Note: the PDK is modified. The flow below ran on ASAP7 with modified .lib files, in which the cells' delays, pin capacitances and power were randomly rescaled. The results are therefore not those of the original ASAP7. The other PDK files (.lef, .gds, wire RC) are unchanged.

## src/rtl/lsu_pkg.sv

```systemverilog
// Shared types and constants for the load/store unit: FSM states, RV32I size codes,
// response error codes, latched request payload and the accept-time request check.
package lsu_pkg;

  localparam int unsigned XLEN = 32;

  typedef enum logic [2:0] {
    S_IDLE,
    S_READ,
    S_WRITE,
    S_RMW_READ,
    S_RMW_WRITE,
    S_RESP
  } state_e;

  localparam logic [2:0] F3_B  = 3'd0;
  localparam logic [2:0] F3_H  = 3'd1;
  localparam logic [2:0] F3_W  = 3'd2;
  localparam logic [2:0] F3_BU = 3'd4;
  localparam logic [2:0] F3_HU = 3'd5;

  localparam logic [1:0] ERR_NONE     = 2'b00;
  localparam logic [1:0] ERR_MISALIGN = 2'b01;
  localparam logic [1:0] ERR_TIMEOUT  = 2'b10;
  localparam logic [1:0] ERR_ILLEGAL  = 2'b11;

  // Only the fields the datapath still needs after accept.
  typedef struct packed {
    logic [2:0]  funct3;
    logic [1:0]  lane;
    logic [15:0] wdata;
  } req_t;

  // Illegal size wins over misalignment.
  function automatic logic [1:0] check_req(input logic we, input logic [2:0] funct3,
                                           input logic [1:0] lane);
    logic [1:0] code;
    code = ERR_NONE;
    if (we ? (funct3 > F3_W) : !(funct3 inside {F3_B, F3_H, F3_W, F3_BU, F3_HU}))
      code = ERR_ILLEGAL;
    else if ((funct3 == F3_H || funct3 == F3_HU) && lane[0])
      code = ERR_MISALIGN;
    else if (funct3 == F3_W && lane != 2'b00)
      code = ERR_MISALIGN;
    return code;
  endfunction

endpackage

```

## src/rtl/lsu_if.sv

```systemverilog
// Word-wide memory-access bus between the lsu (master) and the mmu (slave).
interface lsu_if;
  import lsu_pkg::*;

  logic [XLEN-1:0] virtual_addr;
  logic [XLEN-1:0] data_in;
  logic [XLEN-1:0] data_out;
  logic            mem_read;
  logic            mem_write;
  logic            mem_ready;

  modport master (
    output virtual_addr, data_in, mem_read, mem_write,
    input  data_out, mem_ready
  );

  modport slave (
    input  virtual_addr, data_in, mem_read, mem_write,
    output data_out, mem_ready
  );
endinterface

```

## src/rtl/lsu_align.sv

```systemverilog
// Byte/half lane steering: load extract with sign/zero extension and sub-word store merge.
module lsu_align
  import lsu_pkg::*;
(
  input  logic [XLEN-1:0] rword,
  input  logic [15:0]     wdata,
  input  logic [1:0]      lane,
  input  logic [2:0]      funct3,
  output logic [XLEN-1:0] load_data,
  output logic [XLEN-1:0] merged
);

  logic [7:0]  byte_sel;
  logic [15:0] half_sel;

  assign byte_sel = rword[{lane, 3'b000} +: 8];
  assign half_sel = rword[{lane[1], 4'b0000} +: 16];

  always_comb begin
    load_data = rword;
    case (funct3)
      F3_B:    load_data = {{24{byte_sel[7]}}, byte_sel};
      F3_BU:   load_data = {24'd0, byte_sel};
      F3_H:    load_data = {{16{half_sel[15]}}, half_sel};
      F3_HU:   load_data = {16'd0, half_sel};
      default: load_data = rword;
    endcase
  end

  // Untouched lanes of the old word pass through.
  always_comb begin
    merged = rword;
    case (funct3)
      F3_B:    merged[{lane, 3'b000} +: 8]     = wdata[7:0];
      F3_H:    merged[{lane[1], 4'b0000} +: 16] = wdata;
      default: merged = rword;
    endcase
  end

endmodule

```

## src/rtl/lsu.sv

```systemverilog
// Load/store unit: one load or store per transaction toward the mmu, sub-word stores
// as read-modify-write. Define LSU_TIMEOUT_EN to bound strobes to TIMEOUT_CYCLES.
module lsu
  import lsu_pkg::*;
#(
  parameter int unsigned TIMEOUT_CYCLES = 64
) (
  input  logic            clk,
  input  logic            rst,
  input  logic            req_valid,
  output logic            req_ready,
  input  logic            req_we,
  input  logic [2:0]      req_funct3,
  input  logic [XLEN-1:0] req_addr,
  input  logic [XLEN-1:0] req_wdata,
  output logic            resp_valid,
  output logic [XLEN-1:0] resp_rdata,
  output logic            resp_err,
  output logic [1:0]      resp_err_code,
  lsu_if.master           mem
);

  state_e          state_q, state_d;
  req_t            req_q, req_d;
  logic [XLEN-1:0] vaddr_d, din_d, rdata_d;
  logic            rvalid_d, err_d;
  logic [1:0]      code_d;
  logic [1:0]      req_code;
  logic [XLEN-1:0] load_data, merged;
  logic            timeout;

  assign req_ready = (state_q == S_IDLE) && !rst;
  assign req_code  = check_req(req_we, req_funct3, req_addr[1:0]);

  lsu_align u_align (
    .rword     (mem.data_out),
    .wdata     (req_q.wdata),
    .lane      (req_q.lane),
    .funct3    (req_q.funct3),
    .load_data (load_data),
    .merged    (merged)
  );

`ifdef LSU_TIMEOUT_EN
  localparam int unsigned CNT_W = $clog2(TIMEOUT_CYCLES + 1);

  logic [CNT_W-1:0] cnt_q, cnt_d;

  // Counts strobe-high cycles without mem_ready; restarts on every state change.
  always_comb begin
    cnt_d   = cnt_q;
    timeout = 1'b0;
    if ((mem.mem_read || mem.mem_write) && !mem.mem_ready) begin
      if (cnt_q == CNT_W'(TIMEOUT_CYCLES - 1)) timeout = 1'b1;
      else                                     cnt_d   = cnt_q + 1'b1;
    end
  end

  always_ff @(posedge clk) begin
    if (rst || state_d != state_q) cnt_q <= '0;
    else                           cnt_q <= cnt_d;
  end
`else
  logic unused_timeout_cycles;
  assign timeout               = 1'b0;
  assign unused_timeout_cycles = ^TIMEOUT_CYCLES;
`endif

  always_comb begin
    state_d  = state_q;
    req_d    = req_q;
    vaddr_d  = mem.virtual_addr;
    din_d    = mem.data_in;
    rvalid_d = 1'b0;
    rdata_d  = '0;
    err_d    = 1'b0;
    code_d   = ERR_NONE;

    case (state_q)
      S_IDLE: begin
        if (req_valid) begin
          req_d   = '{funct3: req_funct3, lane: req_addr[1:0], wdata: req_wdata[15:0]};
          vaddr_d = {req_addr[XLEN-1:2], 2'b00};
          if (req_code != ERR_NONE) begin
            state_d  = S_RESP;
            rvalid_d = 1'b1;
            err_d    = 1'b1;
            code_d   = req_code;
          end else if (!req_we) begin
            state_d = S_READ;
          end else if (req_funct3 == F3_W) begin
            state_d = S_WRITE;
            din_d   = req_wdata;
          end else begin
            state_d = S_RMW_READ;
          end
        end
      end
      S_READ: begin
        if (mem.mem_ready) begin
          state_d  = S_RESP;
          rvalid_d = 1'b1;
          rdata_d  = load_data;
        end
      end
      S_RMW_READ: begin
        if (mem.mem_ready) begin
          state_d = S_RMW_WRITE;
          din_d   = merged;
        end
      end
      S_WRITE, S_RMW_WRITE: begin
        if (mem.mem_ready) begin
          state_d  = S_RESP;
          rvalid_d = 1'b1;
        end
      end
      S_RESP:  state_d = S_IDLE;
      default: state_d = S_IDLE;
    endcase

    // A timed-out RMW read skips its write phase.
    if (timeout) begin
      state_d  = S_RESP;
      rvalid_d = 1'b1;
      rdata_d  = '0;
      err_d    = 1'b1;
      code_d   = ERR_TIMEOUT;
    end
  end

  always_ff @(posedge clk) begin
    if (rst) begin
      state_q          <= S_IDLE;
      req_q            <= '0;
      mem.virtual_addr <= '0;
      mem.data_in      <= '0;
      mem.mem_read     <= 1'b0;
      mem.mem_write    <= 1'b0;
      resp_valid       <= 1'b0;
      resp_rdata       <= '0;
      resp_err         <= 1'b0;
      resp_err_code    <= ERR_NONE;
    end else begin
      state_q          <= state_d;
      req_q            <= req_d;
      mem.virtual_addr <= vaddr_d;
      mem.data_in      <= din_d;
      mem.mem_read     <= (state_d == S_READ) || (state_d == S_RMW_READ);
      mem.mem_write    <= (state_d == S_WRITE) || (state_d == S_RMW_WRITE);
      resp_valid       <= rvalid_d;
      resp_rdata       <= rdata_d;
      resp_err         <= err_d;
      resp_err_code    <= code_d;
    end
  end

endmodule

```

## src/flat_wrapper.sv

```systemverilog
// flat-port wrapper written by rule: the top's interface ports become plain ports
module lsu_flat import lsu_pkg::*;
#(
  parameter int unsigned TIMEOUT_CYCLES = 64
)
  (clk, rst, req_valid, req_ready, req_we, req_funct3, req_addr, req_wdata, resp_valid, resp_rdata, resp_err, resp_err_code, mem_virtual_addr, mem_data_in, mem_mem_read, mem_mem_write, mem_data_out, mem_mem_ready);
  lsu_if mem_i ();
  input  logic clk;
  input  logic rst;
  input  logic req_valid;
  output logic req_ready;
  input  logic req_we;
  input  logic [2:0] req_funct3;
  input  logic [XLEN-1:0] req_addr;
  input  logic [XLEN-1:0] req_wdata;
  output logic resp_valid;
  output logic [XLEN-1:0] resp_rdata;
  output logic resp_err;
  output logic [1:0] resp_err_code;
  output wire logic [$bits(mem_i.virtual_addr)-1:0] mem_virtual_addr;
  output wire logic [$bits(mem_i.data_in)-1:0] mem_data_in;
  output wire logic [$bits(mem_i.mem_read)-1:0] mem_mem_read;
  output wire logic [$bits(mem_i.mem_write)-1:0] mem_mem_write;
  input wire logic [$bits(mem_i.data_out)-1:0] mem_data_out;
  input wire logic [$bits(mem_i.mem_ready)-1:0] mem_mem_ready;
  assign mem_virtual_addr = mem_i.virtual_addr;
  assign mem_data_in = mem_i.data_in;
  assign mem_mem_read = mem_i.mem_read;
  assign mem_mem_write = mem_i.mem_write;
  assign mem_i.data_out = mem_data_out;
  assign mem_i.mem_ready = mem_mem_ready;
  lsu #(.TIMEOUT_CYCLES(TIMEOUT_CYCLES)) u_core (.clk(clk), .rst(rst), .req_valid(req_valid), .req_ready(req_ready), .req_we(req_we), .req_funct3(req_funct3), .req_addr(req_addr), .req_wdata(req_wdata), .resp_valid(resp_valid), .resp_rdata(resp_rdata), .resp_err(resp_err), .resp_err_code(resp_err_code), .mem(mem_i));
endmodule
```

## config.mk

```make
export PLATFORM = asap7
export DESIGN_NAME = lsu_flat
export DESIGN_NICKNAME = d
export VERILOG_FILES = /design/src/rtl/lsu_pkg.sv /design/src/rtl/lsu_if.sv /design/src/rtl/lsu_align.sv /design/src/rtl/lsu.sv /design/src/flat_wrapper.sv
export SDC_FILE = /design/constraint.sdc
export NUM_CORES = 1
export LEC_CHECK = 0
export BUFFER_PORTS_ARGS = -buffer_cell BUFx2_ASAP7_75t_R
export CAP_MARGIN = 25
export CORE_MARGIN = 0.5
export CORE_UTILIZATION = 50
export CORNER = TC
export DETAILED_ROUTE_END_ITERATION = 8
export PLACE_DENSITY = 0.87
export SLEW_MARGIN = 30
export SYNTH_ARGS = -nofsm -noshare
export SYNTH_HDL_FRONTEND = slang
export SYNTH_SLANG_ARGS = --single-unit
export TC_NLDM_LIB_FILES = /design/modified/asap7sc7p5t_AO_RVT_TT_nldm_211120.lib /design/modified/asap7sc7p5t_INVBUF_RVT_TT_nldm_220122.lib /design/modified/asap7sc7p5t_OA_RVT_TT_nldm_211120.lib /design/modified/asap7sc7p5t_SIMPLE_RVT_TT_nldm_211120.lib /design/modified/asap7sc7p5t_SEQ_RVT_TT_nldm_220123.lib
export TNS_END_PERCENT = 10
```

## constraint.sdc

```tcl
# times in ps, capacitances in fF
create_clock -name clk -period 510 [get_ports clk]
set_input_delay 51 -clock clk [delete_from_list [all_inputs] [get_ports clk]]
set_output_delay 51 -clock clk [all_outputs]
set_load 2 [all_outputs]
```

## asap7_excerpts/config.mk

```make
# Some lines of asap7/config.mk
# A value set with ?= is a default, which the design's own settings replace.
export DONT_USE_CELLS          = *x1p*_ASAP7* *xp*_ASAP7*
export DONT_USE_CELLS          += SDF* ICG*
export IO_PLACER_H             ?= M4
export IO_PLACER_V             ?= M5
export PLACE_DENSITY ?= 0.60
export MIN_ROUTING_LAYER       ?= M2
export MIN_CLK_ROUTING_LAYER   ?= M4
export MAX_ROUTING_LAYER       ?= M7
```

## asap7_excerpts/tech.lef

```lef
# Some lines of asap7/lef/asap7_tech_1x_201209.lef
LAYER M1
  TYPE ROUTING ;
  DIRECTION VERTICAL ;
  PITCH 0.036 ;
  WIDTH 0.018 ;
END M1
LAYER M2
  TYPE ROUTING ;
  DIRECTION HORIZONTAL ;
  WIDTH 0.018 ;
  PITCH 0.045 0.036 ;
END M2
LAYER M3
  TYPE ROUTING ;
  DIRECTION VERTICAL ;
  PITCH 0.036 ;
  WIDTH 0.018 ;
END M3
LAYER M4
  TYPE ROUTING ;
  DIRECTION HORIZONTAL ;
  PITCH 0.048 ;
  WIDTH 0.024 ;
END M4
LAYER M5
  TYPE ROUTING ;
  DIRECTION VERTICAL ;
  PITCH 0.048 ;
  WIDTH 0.024 ;
END M5
LAYER M6
  TYPE ROUTING ;
  DIRECTION HORIZONTAL ;
  PITCH 0.064 ;
  WIDTH 0.032 ;
END M6
LAYER M7
  TYPE ROUTING ;
  DIRECTION VERTICAL ;
  PITCH 0.064 ;
  WIDTH 0.032 ;
  TYPE ROUTING ;
  DIRECTION VERTICAL ;
END M7
# Some lines of asap7/lef/asap7sc7p5t_28_R_1x_220121a.lef
SITE asap7sc7p5t
  CLASS CORE ;
  SIZE 0.054 BY 0.270 ;
END asap7sc7p5t
```

## asap7_excerpts/setRC.tcl

```tcl
# Some lines of asap7/setRC.tcl
# Resistance in kohm and capacitance in fF, per um of wire. Final timing uses extracted values instead.
set_layer_rc -layer M2 -resistance 4.62311E-02 -capacitance 1.84542E-01
set_layer_rc -layer M3 -resistance 3.63251E-02 -capacitance 1.53955E-01
set_layer_rc -layer M4 -resistance 2.03083E-02 -capacitance 1.89434E-01
set_layer_rc -layer M5 -resistance 1.93005E-02 -capacitance 1.71593E-01
set_layer_rc -layer M6 -resistance 1.18619E-02 -capacitance 1.76146E-01
set_layer_rc -layer M7 -resistance 1.25311E-02 -capacitance 1.47030E-01
set_wire_rc -signal -resistance 3.23151E-02 -capacitance 1.73323E-01
set_wire_rc -clock -resistance 5.13971E-02 -capacitance 1.44549E-01
```

## asap7_excerpts/modified/cells.lib

```liberty
/* Modified .lib (not the original ASAP7 values) */
/* Excerpt of the modified library that the flow read. It holds, for a selection of cell families,
   the type with the most instances after synthesis of the first run. It also covers part of the
   worst setup path after layout of the first run. Delay tables are given for some arcs of that
   path, cut to the rows and columns near its slews and loads. Of an arc's conditions, only those
   that set its delay on the path are kept. The other tables are samples, cut to their first index
   points. Units and nominal conditions, the same in each file, are given once. Everything else is
   left out. */
/* /design/modified/asap7sc7p5t_AO_RVT_TT_nldm_211120.lib (modified) */
library (asap7sc7p5t_AO_RVT_TT_nldm_211120) {
  delay_model : table_lookup;
  capacitive_load_unit (1,ff);
  leakage_power_unit : "1pW";
  time_unit : "1ps";
  voltage_unit : "1V";
  nom_voltage : 0.7;
  lu_table_template (delay_template_7x7_x1) {
    variable_1 : input_net_transition;
    variable_2 : total_output_net_capacitance;
  }
  cell (AO32x1_ASAP7_75t_R) {
    area : 0.11664;
    leakage_power () {
      value : 185.559;
    }
    pin (Y) {
      direction : output;
      function : "(A1 * A2 * A3) + (B1 * B2)";
      max_capacitance : 46.08;
      timing () {
        related_pin : "A2";
        timing_sense : positive_unate;
        timing_type : combinational;
        when : "(A1 * A3 * B1 * !B2)";
        cell_fall (delay_template_7x7_x1) {
          index_1 ("5, 10, 20, 40");
          index_2 ("0.72, 1.44");
          values ( \
            "47.1681, 52.9296", \
            "49.4579, 55.2167", \
            "53.8214, 59.6036", \
            "62.3684, 68.165" \
          );
        }
      }
    }
    pin (A1) {
      direction : input;
      capacitance : 0.422015;
    }
    pin (A2) {
      direction : input;
      capacitance : 0.350172;
    }
    pin (A3) {
      direction : input;
      capacitance : 0.390875;
    }
    pin (B1) {
      direction : input;
      capacitance : 0.372163;
    }
    pin (B2) {
      direction : input;
      capacitance : 0.336952;
    }
  }
}
/* /design/modified/asap7sc7p5t_INVBUF_RVT_TT_nldm_220122.lib (modified) */
library (asap7sc7p5t_INVBUF_RVT_TT_nldm_211120) {
  lu_table_template (delay_template_7x7_x1) {
    variable_1 : input_net_transition;
    variable_2 : total_output_net_capacitance;
  }
  power_lut_template (power_template_7x7_x1) {
    variable_1 : input_transition_time;
    variable_2 : total_output_net_capacitance;
  }
  cell (BUFx2_ASAP7_75t_R) {
    area : 0.0729;
    leakage_power () {
      value : 257.845;
    }
    pin (Y) {
      direction : output;
      function : "A";
      max_capacitance : 92.16;
      timing () {
        related_pin : "A";
        timing_sense : positive_unate;
        timing_type : combinational;
        cell_rise (delay_template_7x7_x1) {
          index_1 ("5, 10");
          index_2 ("1.44, 2.88, 5.76");
          values ( \
            "17.8247, 21.3145, 27.6032", \
            "19.6957, 23.1122, 29.5161" \
          );
        }
      }
      internal_power () {
        related_pin : "A";
        rise_power (power_template_7x7_x1) {
          index_1 ("5, 10");
          index_2 ("1.44, 2.88");
          values ( \
            "0.333683, 0.34964", \
            "0.326684, 0.341316" \
          );
        }
      }
    }
    pin (A) {
      direction : input;
      capacitance : 0.582364;
    }
  }
  cell (INVx1_ASAP7_75t_R) {
    area : 0.04374;
    leakage_power () {
      value : 58.8326;
    }
    pin (Y) {
      direction : output;
      function : "!A";
      max_capacitance : 46.08;
      timing () {
        related_pin : "A";
        timing_sense : negative_unate;
        timing_type : combinational;
        cell_rise (delay_template_7x7_x1) {
          index_1 ("5, 10");
          index_2 ("0.72, 1.44");
          values ( \
            "10.2917, 14.6635", \
            "12.962, 17.3077" \
          );
        }
      }
    }
    pin (A) {
      direction : input;
      capacitance : 0.582732;
    }
  }
}
/* /design/modified/asap7sc7p5t_OA_RVT_TT_nldm_211120.lib (modified) */
library (asap7sc7p5t_OA_RVT_TT_nldm_211120) {
  lu_table_template (delay_template_7x7_x1) {
    variable_1 : input_net_transition;
    variable_2 : total_output_net_capacitance;
  }
  cell (OA211x2_ASAP7_75t_R) {
    area : 0.11664;
    leakage_power () {
      value : 266.189;
    }
    pin (Y) {
      direction : output;
      function : "(A1 * B * C) + (A2 * B * C)";
      max_capacitance : 92.16;
      timing () {
        related_pin : "A1";
        timing_sense : positive_unate;
        timing_type : combinational;
        cell_rise (delay_template_7x7_x1) {
          index_1 ("5, 10");
          index_2 ("1.44, 2.88");
          values ( \
            "29.9566, 34.724", \
            "31.5611, 36.3345" \
          );
        }
      }
    }
    pin (A1) {
      direction : input;
      capacitance : 0.375831;
    }
    pin (A2) {
      direction : input;
      capacitance : 0.398019;
    }
    pin (B) {
      direction : input;
      capacitance : 0.303235;
    }
    pin (C) {
      direction : input;
      capacitance : 0.31143;
    }
  }
}
/* /design/modified/asap7sc7p5t_SIMPLE_RVT_TT_nldm_211120.lib (modified) */
library (asap7sc7p5t_SIMPLE_RVT_TT_nldm_211120) {
  lu_table_template (delay_template_7x7_x1) {
    variable_1 : input_net_transition;
    variable_2 : total_output_net_capacitance;
  }
  power_lut_template (power_template_7x7_x1) {
    variable_1 : input_transition_time;
    variable_2 : total_output_net_capacitance;
  }
  cell (AND2x2_ASAP7_75t_R) {
    area : 0.08748;
    leakage_power () {
      value : 202.211;
    }
    pin (Y) {
      direction : output;
      function : "(A * B)";
      max_capacitance : 92.16;
      timing () {
        related_pin : "A";
        timing_sense : positive_unate;
        timing_type : combinational;
        cell_rise (delay_template_7x7_x1) {
          index_1 ("5, 10, 20");
          index_2 ("1.44, 2.88, 5.76");
          values ( \
            "31.9832, 37.8809, 48.1275", \
            "33.9769, 39.8568, 50.1429", \
            "37.7766, 43.6463, 53.9062" \
          );
        }
      }
    }
    pin (A) {
      direction : input;
      capacitance : 0.376994;
    }
    pin (B) {
      direction : input;
      capacitance : 0.410531;
    }
  }
  cell (NAND2x1_ASAP7_75t_R) {
    area : 0.08748;
    leakage_power () {
      value : 103.096;
    }
    pin (Y) {
      direction : output;
      function : "(!A) + (!B)";
      max_capacitance : 46.08;
      timing () {
        related_pin : "A";
        timing_sense : negative_unate;
        timing_type : combinational;
        cell_rise (delay_template_7x7_x1) {
          index_1 ("40, 80");
          index_2 ("2.88, 5.76");
          values ( \
            "59.4686, 80.885", \
            "81.3114, 107.942" \
          );
        }
      }
    }
    pin (A) {
      direction : input;
      capacitance : 0.950576;
    }
    pin (B) {
      direction : input;
      capacitance : 0.950718;
    }
  }
  cell (NOR2x1_ASAP7_75t_R) {
    area : 0.08748;
    leakage_power () {
      value : 123.915;
    }
    pin (Y) {
      direction : output;
      function : "(!A * !B)";
      max_capacitance : 46.08;
      timing () {
        related_pin : "B";
        timing_sense : negative_unate;
        timing_type : combinational;
        cell_fall (delay_template_7x7_x1) {
          index_1 ("80, 160, 320");
          index_2 ("0.72, 1.44, 2.88");
          values ( \
            "35.7335, 45.9501, 62.1348", \
            "47.7461, 61.687, 83.7063", \
            "64.3673, 83.3392, 112.723" \
          );
        }
      }
    }
    pin (A) {
      direction : input;
      capacitance : 1.0314;
    }
    pin (B) {
      direction : input;
      capacitance : 1.0477;
    }
  }
  cell (OR2x2_ASAP7_75t_R) {
    area : 0.08748;
    leakage_power () {
      value : 330.409;
    }
    pin (Y) {
      direction : output;
      function : "(A) + (B)";
      max_capacitance : 92.16;
      internal_power () {
        related_pin : "B";
        rise_power (power_template_7x7_x1) {
          index_1 ("5, 10, 20");
          index_2 ("1.44, 2.88");
          values ( \
            "0.251689, 0.264524", \
            "0.245969, 0.258707", \
            "0.233674, 0.242776" \
          );
        }
      }
    }
    pin (A) {
      direction : input;
      capacitance : 0.435777;
    }
    pin (B) {
      direction : input;
      capacitance : 0.447857;
    }
  }
  cell (OR3x1_ASAP7_75t_R) {
    area : 0.08748;
    pin (Y) {
      direction : output;
      function : "(A) + (B) + (C)";
      max_capacitance : 46.08;
      timing () {
        related_pin : "C";
        timing_sense : positive_unate;
        timing_type : combinational;
        cell_rise (delay_template_7x7_x1) {
          index_1 ("80, 160");
          index_2 ("5.76, 11.52");
          values ( \
            "72.0421, 104.616", \
            "83.2377, 115.904" \
          );
        }
      }
    }
    pin (A) {
      direction : input;
      capacitance : 0.508698;
    }
    pin (B) {
      direction : input;
      capacitance : 0.475633;
    }
    pin (C) {
      direction : input;
      capacitance : 0.475879;
    }
  }
  cell (TIELOx1_ASAP7_75t_R) {
    area : 0.04374;
    leakage_power () {
      value : 3.84097;
    }
    pin (L) {
      direction : output;
      function : "0";
    }
  }
  cell (XOR2x2_ASAP7_75t_R) {
    area : 0.16038;
    leakage_power () {
      value : 339.799;
    }
    pin (Y) {
      direction : output;
      function : "(A * !B) + (!A * B)";
      max_capacitance : 92.16;
      timing () {
        related_pin : "A";
        timing_sense : positive_unate;
        timing_type : combinational;
        when : "!B";
        cell_rise (delay_template_7x7_x1) {
          index_1 ("5, 10");
          index_2 ("1.44, 2.88");
          values ( \
            "29.1166, 34.0547", \
            "30.6414, 35.5761" \
          );
        }
      }
    }
    pin (A) {
      direction : input;
      capacitance : 0.930045;
    }
    pin (B) {
      direction : input;
      capacitance : 0.981751;
    }
  }
}
/* /design/modified/asap7sc7p5t_SEQ_RVT_TT_nldm_220123.lib (modified) */
library (asap7sc7p5t_SEQ_RVT_TT_nldm_220123) {
  lu_table_template (delay_template_7x7) {
    variable_1 : input_net_transition;
    variable_2 : total_output_net_capacitance;
  }
  power_lut_template (passive_power_template_7x1) {
    variable_1 : input_transition_time;
  }
  cell (DFFHQNx1_ASAP7_75t_R) {
    area : 0.2916;
    leakage_power () {
      value : 358.39;
    }
    pin (QN) {
      direction : output;
      function : "IQN";
      max_capacitance : 46.08;
      timing () {
        related_pin : "CLK";
        timing_sense : non_unate;
        timing_type : rising_edge;
        cell_fall (delay_template_7x7) {
          index_1 ("5, 10, 20");
          index_2 ("5.76, 11.52, 23.04");
          values ( \
            "79.222, 102.123, 144.472", \
            "81.1519, 104.047, 146.416", \
            "84.7864, 107.69, 150.051" \
          );
        }
      }
    }
    pin (CLK) {
      direction : input;
      capacitance : 0.370294;
      internal_power () {
        when : "(!D * !QN)";
        fall_power (passive_power_template_7x1) {
          index_1 ("5, 10, 20");
          values ( \
            "0.826325, 0.821383, 0.812889" \
          );
        }
      }
    }
    pin (D) {
      direction : input;
      capacitance : 0.435881;
    }
    ff (IQN,IQNN) {
      clocked_on : "CLK";
      next_state : "!D";
    }
  }
}
```

The following results are with the modified .lib, not the original.
### The excerpt's cells in the synthesized netlist of the first run

Instances and area:

| library cell | count | total area (um2) |
|---|---|---|
| DFFHQNx1 | 124 | 36.158 |
| INVx1 | 122 | 5.336 |
| BUFx2 | 105 | 7.654 |
| OR2x2 | 74 | 6.474 |
| AND2x2 | 67 | 5.861 |
| OA211x2 | 54 | 6.299 |
| AO32x1 | 35 | 4.082 |
| NOR2x1 | 25 | 2.187 |
| NAND2x1 | 19 | 1.662 |
| OR3x1 | 16 | 1.400 |
| XOR2x2 | 1 | 0.160 |
| TIELOx1 | 1 | 0.044 |
| other types (22) | 199 | 21.345 |
| total | 842 | 98.663 |

### Cell delays on the worst setup path of the routed design of the first run

Loads are pin plus wire capacitance. Wire resistance can move a delay away from a plain table lookup.

| start of the path | value |
|---|---|
| kind | flip-flop to flip-flop |
| clock arrival at the launching flip-flop | 88.5 ps |

Arc by arc:

| library cell | pins | transitions | input wire delay (ps) | slew at the input (ps) | fanout | load capacitance (fF) | arc delay (ps) |
|---|---|---|---|---|---|---|---|
| DFFHQNx1 | CLK -> QN | rise -> fall | 0.0 | 14.6 | 10 | 6.82 | 86.6 |
| NAND2x1 | A -> Y | fall -> rise | 1.1 | 69.2 | 6 | 3.95 | 84.7 |
| OR3x1 | C -> Y | rise -> rise | 0.3 | 99.1 | 9 | 11.35 | 105.6 |
| NOR2x1 | B -> Y | rise -> fall | 1.0 | 153.6 | 1 | 0.60 | 44.5 |
| OR4x1 | C -> Y | fall -> fall | 0.0 | 50.5 | 1 | 0.52 | 61.9 |
| AO32x1 | A2 -> Y | fall -> fall | 0.0 | 18.2 | 1 | 0.61 | 52.1 |

| end of the path | value |
|---|---|
| data arrival time | 526.4 ps |
| data required time | 588.9 ps |
| slack | 62.5 ps |

The following results are with the modified .lib, not the original.
==> flow_metrics.py, run 1 <==
metrics = {
    "detailed_routing": {
        "vias_per_cell": 7.13,
        "antenna_left": 0,
        "avgRoutedWirePerCell_um": 2.07,
        "vias": 7904,
        "drt_iter0_markers": 207,
        "firstDrtPassIters": 4,
        "routed_wl_mm": 2.29,
        "drc": 0,
    },
    "critical_path": {
        "slowest_stage": "OR3x1",
        "critPathMaxStageDelay_ps": 106,
        "critPathCaptureType": "flip-flop",
        "path_cells": "NAND2x1 > OR3x1 > NOR2x1 > OR4x1 > AO32x1",
        "cp-start-kind": "flip-flop",
        "crit_arrival_ps": 526,
        "worstPathRequired_ps": 589,
        "crit_type": "flip-flop to flip-flop",
        "crit_path_max_fanout": 10,
    },
    "clock_network": {
        "clk_pin_slew_ps": 15,
        "cts_buffers": 17,
        "root_buffer": "BUFx4",
        "cts_setup_buffers": 0,
        "clock_latency_ps": 92,
        "cts_max_path_buffers": 2,
        "clkSinkCount": 124,
        "h-tree-depth": 4,
        "cts_tree": "done",
    },
    "logic_synthesis": {
        "yosysTopAreaCell": "DFFHQNx1",
        "syn_inst": 842,
        "yosysSeqAreaShare_pct": 36.6,
        "synth_cell_type_count": 34,
        "synth_seq_cells": 124,
        "synthesis.area_um2": 98.7,
        "synth_area_leaders": "DFFHQNx1, BUFx2, OR2x2",
        "ys_warn_count": 1,
        "avgSynthCellArea_um2": 0.117,
        "synth_top_area_share_pct": 36.6,
    },
    "timing": {
        "grt_setup_unrepaired": "no",
        "finalCritPeriodShare_pct": 87.7,
        "fmax_mhz": 2230,
        "timing.final.ws_setup_ps": 62.5,
        "slew_viol_final": 0,
        "slew_headroom_pct": 51.4,
        "finalSetupTns_ps": 0,
        "tightest_slew_ps": 155,
        "finalHoldViolCount": 0,
        "finalCriticalPeriod_ps": 448,
        "fin_skew_ps": 6.51,
        "setup_viol": 0,
    },
    "global_route": {
        "grt_pass1_wl_mm": 3.56,
        "overflow": 0,
        "grt_pass1_vias": 7258,
        "grt_usage_pct": 12.3,
        "grt_max_degree": 49,
    },
    "die": {
        "core-area_um2": 193,
        "die_area_um2": 226,
        "die_w_um": 15.0,
        "row_count": 51,
        "initial_core_util_pct": 51.2,
        "num_io_pins": 207,
        "die_h_um": 15.0,
    },
    "pwr": {
        "share_comb_of_total_power_pct": 23.9,
        "vdd_drop_max_mv": 5.10,
        "p_sw_uw": 243,
        "internal_power_uw": 1070,
        "clockPowerShare_pct": 39.0,
        "pwr-share-seq_pct": 37.1,
        "p_sw_share_pct": 18.5,
        "pwr_density_cell_mw_per_mm2": 11300,
        "leakage_uw": 0.183,
    },
    "layout": {
        "layout-drive-gt1-share_pct": 55.9,
        "areaGrowthSynthToFinish_pct": 18.2,
        "multi_input_area_um2": 46.4,
        "diodes": 0,
        "nFillCells": 948,
        "nNetsFinal": 1098,
        "regArea_um2": 36.2,
    },
    "job": {
        "cap_violations": 0,
    },
    "place": {
        "hpwlAfterDp_mm": 1.68,
        "pre_cts_slack_ps": 73.9,
        "port-buffer-count": 204,
        "gp_congestion": 0.583,
    },
    "run_status": {
        "outcome": "complete, no violations",
    },
    "hold_path": {
        "hold_path.class": "input port to flip-flop",
    },
}
-- cell families (layout without fill, tap and decap cells) --
group / Yosys count / after routing / share of synthesized area, %
xor+xnor: 1 / 1 / 0.163
flops: 124 / 124 / 36.6
simple gates: 246 / 246 / 22.4
compound gates: 210 / 210 / 24.5
buf+inv: 260 / 424 / 16.3
other cells: 1 / 2 / 0.0443
-- power by group through the flow --
stage,Clock [µW],Sequential (µW),Combinational [µW]
after CTS,513,487,311
final,512,487,314
after floorplan,0,497,268
after global routing,523,488,325
after detailed placement,0,500,299
after global placement,0,500,297
-- area by class of cell --
type	instances	share of cell area (%)
Inverter	122	4.59
Multi-Input combinational cell	457	39.8
Tie cell	2	0.0750
Timing Repair Buffer	270	17.1
Tap cell	102	2.55
Clock inverter	10	0.713
Sequential cell	124	31.0
Clock buffer	22	4.16
-- critical path, delay by kind of cell, from the launching register on --
kind	cells	cell delay, ps
compound gates	1	52
flops	1	87
simple gates	4	297
-- layer usage --
layer	track usage, %	part of all wire, %	routed length (µm)
M2	28.1	34	782
M3	23.7	47	1080
M4	5.10	15	353
M5	3.29	3.5	80
M6	0	0	0
M7	0	0	0
-- through the flow --
| stage | area [µm²] | instances | utilization (%) | total power [µW] | hold WS [ps] |
|---|---|---|---|---|---|
| after floorplan | 98.7 | 843 | - | 764 | 90.7 |
| after global placement | 107 | 1027 | 55.7 | 797 | 88.5 |
| after detailed placement | 107 | 1027 | 55.7 | 800 | 89.9 |
| after CTS | 116 | 1106 | 60.4 | 1310 | 2.19 |
| after global routing | 117 | 1109 | 60.6 | 1340 | 3.02 |
| final | 117 | 1109 | 60.6 | 1310 | 6.32 |
-- cell usage in the layout (no fill, tap or decap), types with 2 or more instances in the layout --
| cell type | n |
|---|---|
| INVx2 | 2 |
| OR3x1 | 16 |
| NOR2x1 | 25 |
| DFFHQNx1 | 124 |
| INVx1 | 121 |
| AND5x1 | 2 |
| AO222x2 | 6 |
| INVx4 | 4 |
| OAI21x1 | 9 |
| AND4x1 | 2 |
| NAND2x1 | 19 |
| BUFx2 | 252 |
| AND2x2 | 67 |
| AND3x1 | 18 |
| AO21x1 | 24 |
| OR4x1 | 18 |
| INVx5 | 2 |
| BUFx24 | 2 |
| BUFx3 | 17 |
| INVx3 | 3 |
| AO22x1 | 7 |
| AOI21x1 | 2 |
| AO32x1 | 35 |
| OR2x2 | 74 |
| BUFx10 | 19 |
| TIELOx1 | 2 |
| OA21x2 | 53 |
| OA211x2 | 54 |
| AO221x1 | 16 |
-- Yosys cell counts (all sizes together) --
cell	instances
AND4	3
AOI221	1
INV	122
NOR2	26
OA22	1
AO22	7
OA21	53
AOI211	1
AND3	19
AO21	24
OR2	74
OAI21	9
OR3	16
NAND3	1
AO222	6
NAND2	19
AO32	35
XOR2	1
AO221	16
OR4	18
AOI21	2
DFFHQN	124
TIELO	1
AND2	68
OA211	54
AND5	2
BUF	138
AOI22	1
-- path summary, 6_finish.rpt --
path	end	slack, ps	cells after the start	from
max	u_core.mem.data_in[23]	62	5	u_core.req_q[19]
min	u_core.resp_err	6	2	rst
max reg2reg	u_core.mem.data_in[23]	62	5	u_core.req_q[19]
min reg2reg	u_core.mem.data_in[28]	90	2	u_core.mem.data_in[28]
-- registers in the layout, indices dropped and copies added, names as in the netlist, 2 cells and up --
register,count
u_core.state_q,3
u_core.mem.data_in,32
u_core.mem.virtual_addr,30
u_core.req_q,21
u_core.resp_rdata,32
u_core.resp_err_code,2
-- timing repair --
| item | CTS | global route |
|---|---|---|
| hold endpoints to repair | 47 | 1 |
| hold buffers | 47 | 1 |
| gates resized for setup | 0 | 0 |
Note: power is estimated with default switching activity, not from simulation.
==> inputs of run 2 (changes only) <==
SYNTH_HIERARCHICAL = 1   (was not set)
SYNTH_MINIMUM_KEEP_SIZE = 0   (was not set)
The following results are with the modified .lib, not the original.
==> run 2 against run 1 <==
  * Cell area grew 4.8%
  * Clock power up 16%
  * Global-route usage grew 0.30 points
  * First-iteration DRC count is 11% higher
  * Clock skew down 1.2 ps
  * Critical path type unchanged
  * Critical endpoint is now u_core/mem.data_in[31]
  * Largest cell class unchanged
==> flow_metrics.py, run 2 <==
metrics = {
    "timing": {
        "grt_setup_unrepaired": "no",
        "fmax_mhz": 2010,
        "fin_hold_ws_ps": 4.20,
        "setup_viol": 0,
        "finalCritPeriodShare_pct": 97.3,
        "slew_viol_final": 0,
        "fin_skew_ps": 5.30,
        "finalHoldViolCount": 0,
        "finalSetupTns_ps": 0,
        "slew_headroom_pct": 58.9,
        "tightest_slew_ps": 131,
        "finalCriticalPeriod_ps": 496,
    },
    "logic_synthesis": {
        "syn_inst": 824,
        "synth_commonest_cells": "INVx1, DFFHQNx1, BUFx2",
        "synthesis.area_um2": 102,
        "synth_adder_area_share_pct": 0,
        "synth_xor_area_share_pct": 0.157,
        "synth_comb_area_leader": "compound AO/OA/AOI/OAI gates",
        "synthMostInstantiatedCell": "INVx1",
        "ys_warn_count": 34,
        "synth_seq_cells": 124,
        "yosysTopAreaCell": "DFFHQNx1",
        "synth_area_leaders": "DFFHQNx1, AND2x2, BUFx2",
        "avgSynthCellArea_um2": 0.124,
        "synth_cell_type_count": 39,
        "synth_top_area_share_pct": 35.5,
        "synth-compound-area-share_pct": 29.6,
        "synthFlopType": "DFFHQNx1",
        "synth_simple_gate_area_share_pct": 20.0,
        "yosysSeqAreaShare_pct": 35.5,
        "async_reset_ff_share_pct": 0,
    },
    "place": {
        "hpwlAfterDp_mm": 1.72,
        "port-buffer-count": 204,
        "dpl_cell_area_um2": 112,
        "gp_congestion": 0.609,
        "numPlacedInstances": 1032,
    },
    "layout": {
        "mostFrequentLayoutCells": "BUFx2, INVx1, DFFHQNx1",
        "final_common_cell": "BUFx2",
        "nFillCells": 996,
        "nNetsFinal": 1098,
        "stdcell_count": 1111,
        "layout-drive-gt1-share_pct": 55.7,
        "areaGrowthSynthToFinish_pct": 20.0,
        "regArea_um2": 36.2,
        "multi_input_area_um2": 50.7,
        "fin_area_um2": 122,
        "reg_top3": "u_core/mem.data_in (32), u_core/resp_rdata (32), u_core/mem.virtual_addr (30)",
        "diodes": 0,
    },
    "detailed_routing": {
        "antenna_left": 0,
        "routed_wl_mm": 2.44,
        "drc": 0,
        "drt_iter0_markers": 229,
        "vias": 8099,
        "firstDrtPassIters": 5,
        "avgRoutedWirePerCell_um": 2.19,
        "vias_per_cell": 7.29,
    },
    "job": {
        "cap_violations": 0,
    },
    "die": {
        "die_h_um": 15.3,
        "die_area_um2": 233,
        "die_w_um": 15.3,
        "core-area_um2": 199,
        "row_count": 52,
        "num_io_pins": 207,
        "initial_core_util_pct": 51.1,
    },
    "clock_network": {
        "cts_setup_buffers": 0,
        "clk_pin_slew_ps": 15,
        "root_buffer": "BUFx4",
        "hold_buffers": 42,
        "cts_tree": "done",
        "cts_max_path_buffers": 2,
        "cts_buffers": 17,
        "h-tree-depth": 4,
        "cts_resized": 0,
        "clkSinkCount": 124,
        "clock_latency_ps": 90,
    },
    "pwr": {
        "leakage_uw": 0.185,
        "power_uw": 1420,
        "pwr_density_cell_mw_per_mm2": 11600,
        "vdd_drop_max_mv": 4.14,
    },
    "global_route": {
        "grt_usage_pct": 12.6,
        "m2_usage_pct": 27.7,
        "overflow": 0,
        "m3_usage_pct": 25.1,
        "grt_max_degree": 59,
        "grt_pass1_vias": 7583,
        "grt_pass1_wl_mm": 3.69,
        "grt_busiest_layer": "M2",
        "use_m4_pct": 4.16,
    },
    "critical_path": {
        "critPathMaxStageDelay_ps": 92,
        "crit_arrival_ps": 566,
        "worstPathRequired_ps": 580,
        "path_cells": "INVx1 > NOR2x1 > AND2x2 > AND3x1 > AO222x2 > AND4x1 > AOI21x1 > AOI221x1",
        "crit_type": "flip-flop to flip-flop",
        "cp-start-kind": "flip-flop",
        "crit_path_max_fanout": 8,
        "slowest_stage": "AO222x2",
        "critPathCaptureType": "flip-flop",
    },
    "hold_path": {
        "hold_path.class": "input port to flip-flop",
    },
    "run_status": {
        "outcome": "complete, no violations",
    },
}
## run 2: critical path: cells and delay by family, from the launching register on
family / cells / cell delay [ps]
compound gates: 3 / 160
buf+inv: 1 / 39
simple gates: 4 / 223
flops: 1 / 53
## run 2: through the flow
step | util (%) | worst slack, ps
floorplan | - | 73.1
global placement | 56.3 | 40.9
detailed placement | 56.3 | 32.6
CTS | 61.2 | 20.2
global route | 61.3 | 1.03
finish | 61.3 | 13.6
## run 2: logic make-up (layout without fill, tap and decap cells)
kind of cell    count (synthesis)  after routing
buf+inv                       251            433
compound gates                227            227
flops                         124            124
other cells                     1              2
simple gates                  220            220
xor+xnor                        1              1
## run 2: routing by layer
metal / routed length, µm / part of all wire, %
M2: 811 / 33
M3: 1180 / 48
M4: 322 / 13
M5: 123 / 5.0
M6: 0 / 0
M7: 0 / 0
## run 2: power breakdown
part	internal (µW)	leakage, µW	total, µW	switching [µW]
clock network	470	0.0178	593	123
logic	222	0.124	344	122
registers	471	0.0430	479	7.47
total	1160	0.185	1420	252
## run 2: path summary, 6_finish.rpt
| path | start | end | slack (ps) | cells after the start |
|---|---|---|---|---|
| max | u_core/req_q[18] | u_core/mem.data_in[31] | 14 | 8 |
| min | req_addr[0] | u_core/req_q[16] | 4 | 2 |
| max reg2reg | u_core/req_q[18] | u_core/mem.data_in[31] | 14 | 8 |
| min reg2reg | u_core/mem.data_in[19] | u_core/mem.data_in[19] | 102 | 2 |
## run 2: cell type report
| cell class | instances | area share (%) |
|---|---|---|
| Multi-Input combinational cell | 448 | 41.5 |
| Sequential cell | 124 | 29.6 |
| Timing Repair Buffer | 269 | 16.3 |
| Inverter | 132 | 4.77 |
| Clock buffer | 24 | 4.69 |
| Tap cell | 104 | 2.48 |
| Clock inverter | 8 | 0.656 |
| Tie cell | 2 | 0.0715 |
==> inputs of run 3 (changes only) <==
ABC_AREA = 1   (was not set)
CORE_ASPECT_RATIO = 0.7   (was not set)
CORE_MARGIN = 2.5   (was 0.5)
PLACE_DENSITY = 0.85   (was 0.87)
The following results are with the modified .lib, not the original.
==> run 3 against run 2 <==
  * Cell area grew 24%
  * Largest power group unchanged
  * Highest routed layer is now M6
  * Critical path depth increased by 3
  * Utilization fell by 1.6 points
==> flow_metrics.py, run 3 <==
metrics = {
    "run_status": {
        "outcome": "complete, no violations",
    },
    "job": {
        "cap_violations": 0,
    },
    "layout": {
        "reg_top3": "u_core/mem.data_in (32), u_core/resp_rdata (32), u_core/mem.virtual_addr (30)",
        "mostFrequentLayoutCells": "INVx1, BUFx2, OAI21x1",
        "final_common_cell": "INVx1",
        "stdcell_count": 1499,
        "regArea_um2": 36.2,
        "diodes": 0,
        "layout-drive-gt1-share_pct": 39.5,
        "multi_input_area_um2": 72.9,
        "nFillCells": 1370,
        "areaGrowthSynthToFinish_pct": 16.4,
        "nNetsFinal": 1493,
    },
    "timing": {
        "slew_headroom_pct": 23.5,
        "fmax_mhz": 2050,
        "setup_viol": 0,
        "finalCriticalPeriod_ps": 488,
        "fin_skew_ps": 5.57,
        "slew_viol_final": 0,
        "finalSetupTns_ps": 0,
        "timing.final.ws_setup_ps": 21.8,
        "finalCritPeriodShare_pct": 95.7,
        "finalHoldViolCount": 0,
        "grt_setup_unrepaired": "no",
        "tightest_slew_ps": 245,
    },
    "critical_path": {
        "worstPathRequired_ps": 582,
        "cp-start-kind": "flip-flop",
        "critPathMaxStageDelay_ps": 58,
        "cp.buffers_inverters": 4,
        "critPathCaptureType": "flip-flop",
        "crit_arrival_ps": 560,
        "crit_type": "flip-flop to flip-flop",
        "crit_family": "simple AND/OR/NAND/NOR gates",
        "r2r_cells": 11,
        "slowest_stage": "DFFHQNx1",
        "path_cells": "INVx2 > NOR2x2 > BUFx3 > OA21x2 > OAI22x1 > INVx1 > NAND2x1 > NOR2x1 > OAI21x1 > INVx3 > NOR2x2",
        "cp_common_cell": "NOR2x2",
        "crit_path_max_fanout": 24,
        "cp.depth": 11,
    },
    "logic_synthesis": {
        "syn_inst": 1183,
        "yosysSeqAreaShare_pct": 27.7,
        "synthesis.area_um2": 130,
        "synthMostInstantiatedCell": "INVx1",
        "synth_seq_cells": 124,
        "async_reset_ff_share_pct": 0,
        "ys_warn_count": 34,
        "synth_area_leaders": "DFFHQNx1, OAI21x1, INVx1",
        "yosysTopAreaCell": "DFFHQNx1",
        "synth_cell_type_count": 32,
        "synthFlopType": "DFFHQNx1",
        "synth_top_area_share_pct": 27.7,
        "synth_commonest_cells": "INVx1, OAI21x1, DFFHQNx1",
        "avgSynthCellArea_um2": 0.110,
    },
    "place": {
        "port-buffer-count": 204,
        "numPlacedInstances": 1434,
        "pre_cts_slack_ps": 37.6,
        "hpwlAfterDp_mm": 2.61,
        "gp_congestion": 0.590,
    },
    "clock_network": {
        "root_buffer": "BUFx4",
        "clock_latency_ps": 91,
        "clkSinkCount": 124,
        "clk_pin_slew_ps": 15,
        "h-tree-depth": 4,
        "cts_buffers": 17,
        "cts_setup_buffers": 0,
        "cts_max_path_buffers": 2,
        "cts_tree": "done",
    },
    "pwr": {
        "leakage_uw": 0.223,
        "vdd_drop_max_mv": 4.13,
        "pwr_density_cell_mw_per_mm2": 9690,
        "power_uw": 1470,
    },
    "global_route": {
        "grt_pass1_vias": 9240,
        "grt_max_degree": 91,
        "overflow": 0,
        "grt_usage_pct": 8.83,
        "grt_pass1_wl_mm": 5.00,
    },
    "die": {
        "die_w_um": 24.3,
        "initial_core_util_pct": 51.3,
        "core-area_um2": 254,
        "row_count": 49,
        "num_io_pins": 207,
        "die_h_um": 18.5,
        "die_area_um2": 450,
    },
    "detailed_routing": {
        "antenna_left": 0,
        "vias": 10100,
        "drc": 0,
        "wl_m4_um": 444,
        "drt_iter0_markers": 234,
        "firstDrtPassIters": 5,
        "highest_layer": "M6",
        "wl_m2_mm": 1.15,
        "routed_wl_mm": 3.32,
        "m3_length_mm": 1.46,
        "vias_per_cell": 6.75,
        "avgRoutedWirePerCell_um": 2.22,
    },
    "hold_path": {
        "hold_depth": 3,
        "hold_path.class": "input port to flip-flop",
    },
}
==> run 3: cells by family after synthesis <==
| family | after synthesis | share of synthesized area [%] |
|---|---|---|
| compound gates | 369 | 31.3 |
| simple gates | 309 | 24.5 |
| buf+inv | 379 | 16.3 |
| fa+ha+maj | 1 | 0.101 |
| other cells | 1 | 0.0335 |
| flops | 124 | 27.7 |
==> run 3: worst paths after layout <==
path                                             startpoint                           to  slack (ps)
worst max-delay path                       u_core/req_q[19]       u_core/mem.data_in[31]          22
worst min-delay path                          req_wdata[14]             u_core/req_q[14]           6
worst max register to register             u_core/req_q[19]       u_core/mem.data_in[31]          22
worst min register to register  u_core/mem.virtual_addr[25]  u_core/mem.virtual_addr[25]          81
==> run 3: metrics by stage <==
| step | util, % | hold slack (ps) | instance area, µm² |
|---|---|---|---|
| CTS | 59.4 | 0.0864 | 151 |
| floorplan | - | 76.8 | 130 |
| finish | 59.7 | 6.25 | 152 |
| global placement | 56.5 | 80.3 | 144 |
| global route | 59.7 | 0.286 | 152 |
| detailed placement | 56.5 | 80.2 | 144 |
==> run 3: power breakdown <==
group / switching (µW) / internal, µW
registers: 7.13 / 472
logic: 222 / 244
clock network: 116 / 410
==> run 3: routing by layer <==
metal,track usage [%],vias up
M1,-,4031
M2,18.6,5173
M3,15.9,731
M4,4.63,178
M5,4.46,8
M6,0,0
M7,0,-
==> run 3: worst reg2reg max path: stages (launching register included) <==
cell	delay, ps
DFFHQNx1	58
INVx2	46
NOR2x2	50
BUFx3	53
OA21x2	66
OAI22x1	22
INVx1	21
NAND2x1	42
NOR2x1	42
OAI21x1	33
INVx3	20
NOR2x2	19
==> run 3: what timing repair did <==
action,in CTS,in global routing
endpoints found under the hold margin,23,11
hold buffers,23,11
resized for setup,0,0
==> run 3: final cells by class <==
type	instances	share of cell area [%]
tap	98	1.88
multi-input combinational	679	48.0
inverter	303	9.46
clock inverter	8	0.394
tie	2	0.0576
timing repair buffer	262	13.0
clock buffer	23	3.34
sequential	124	23.8
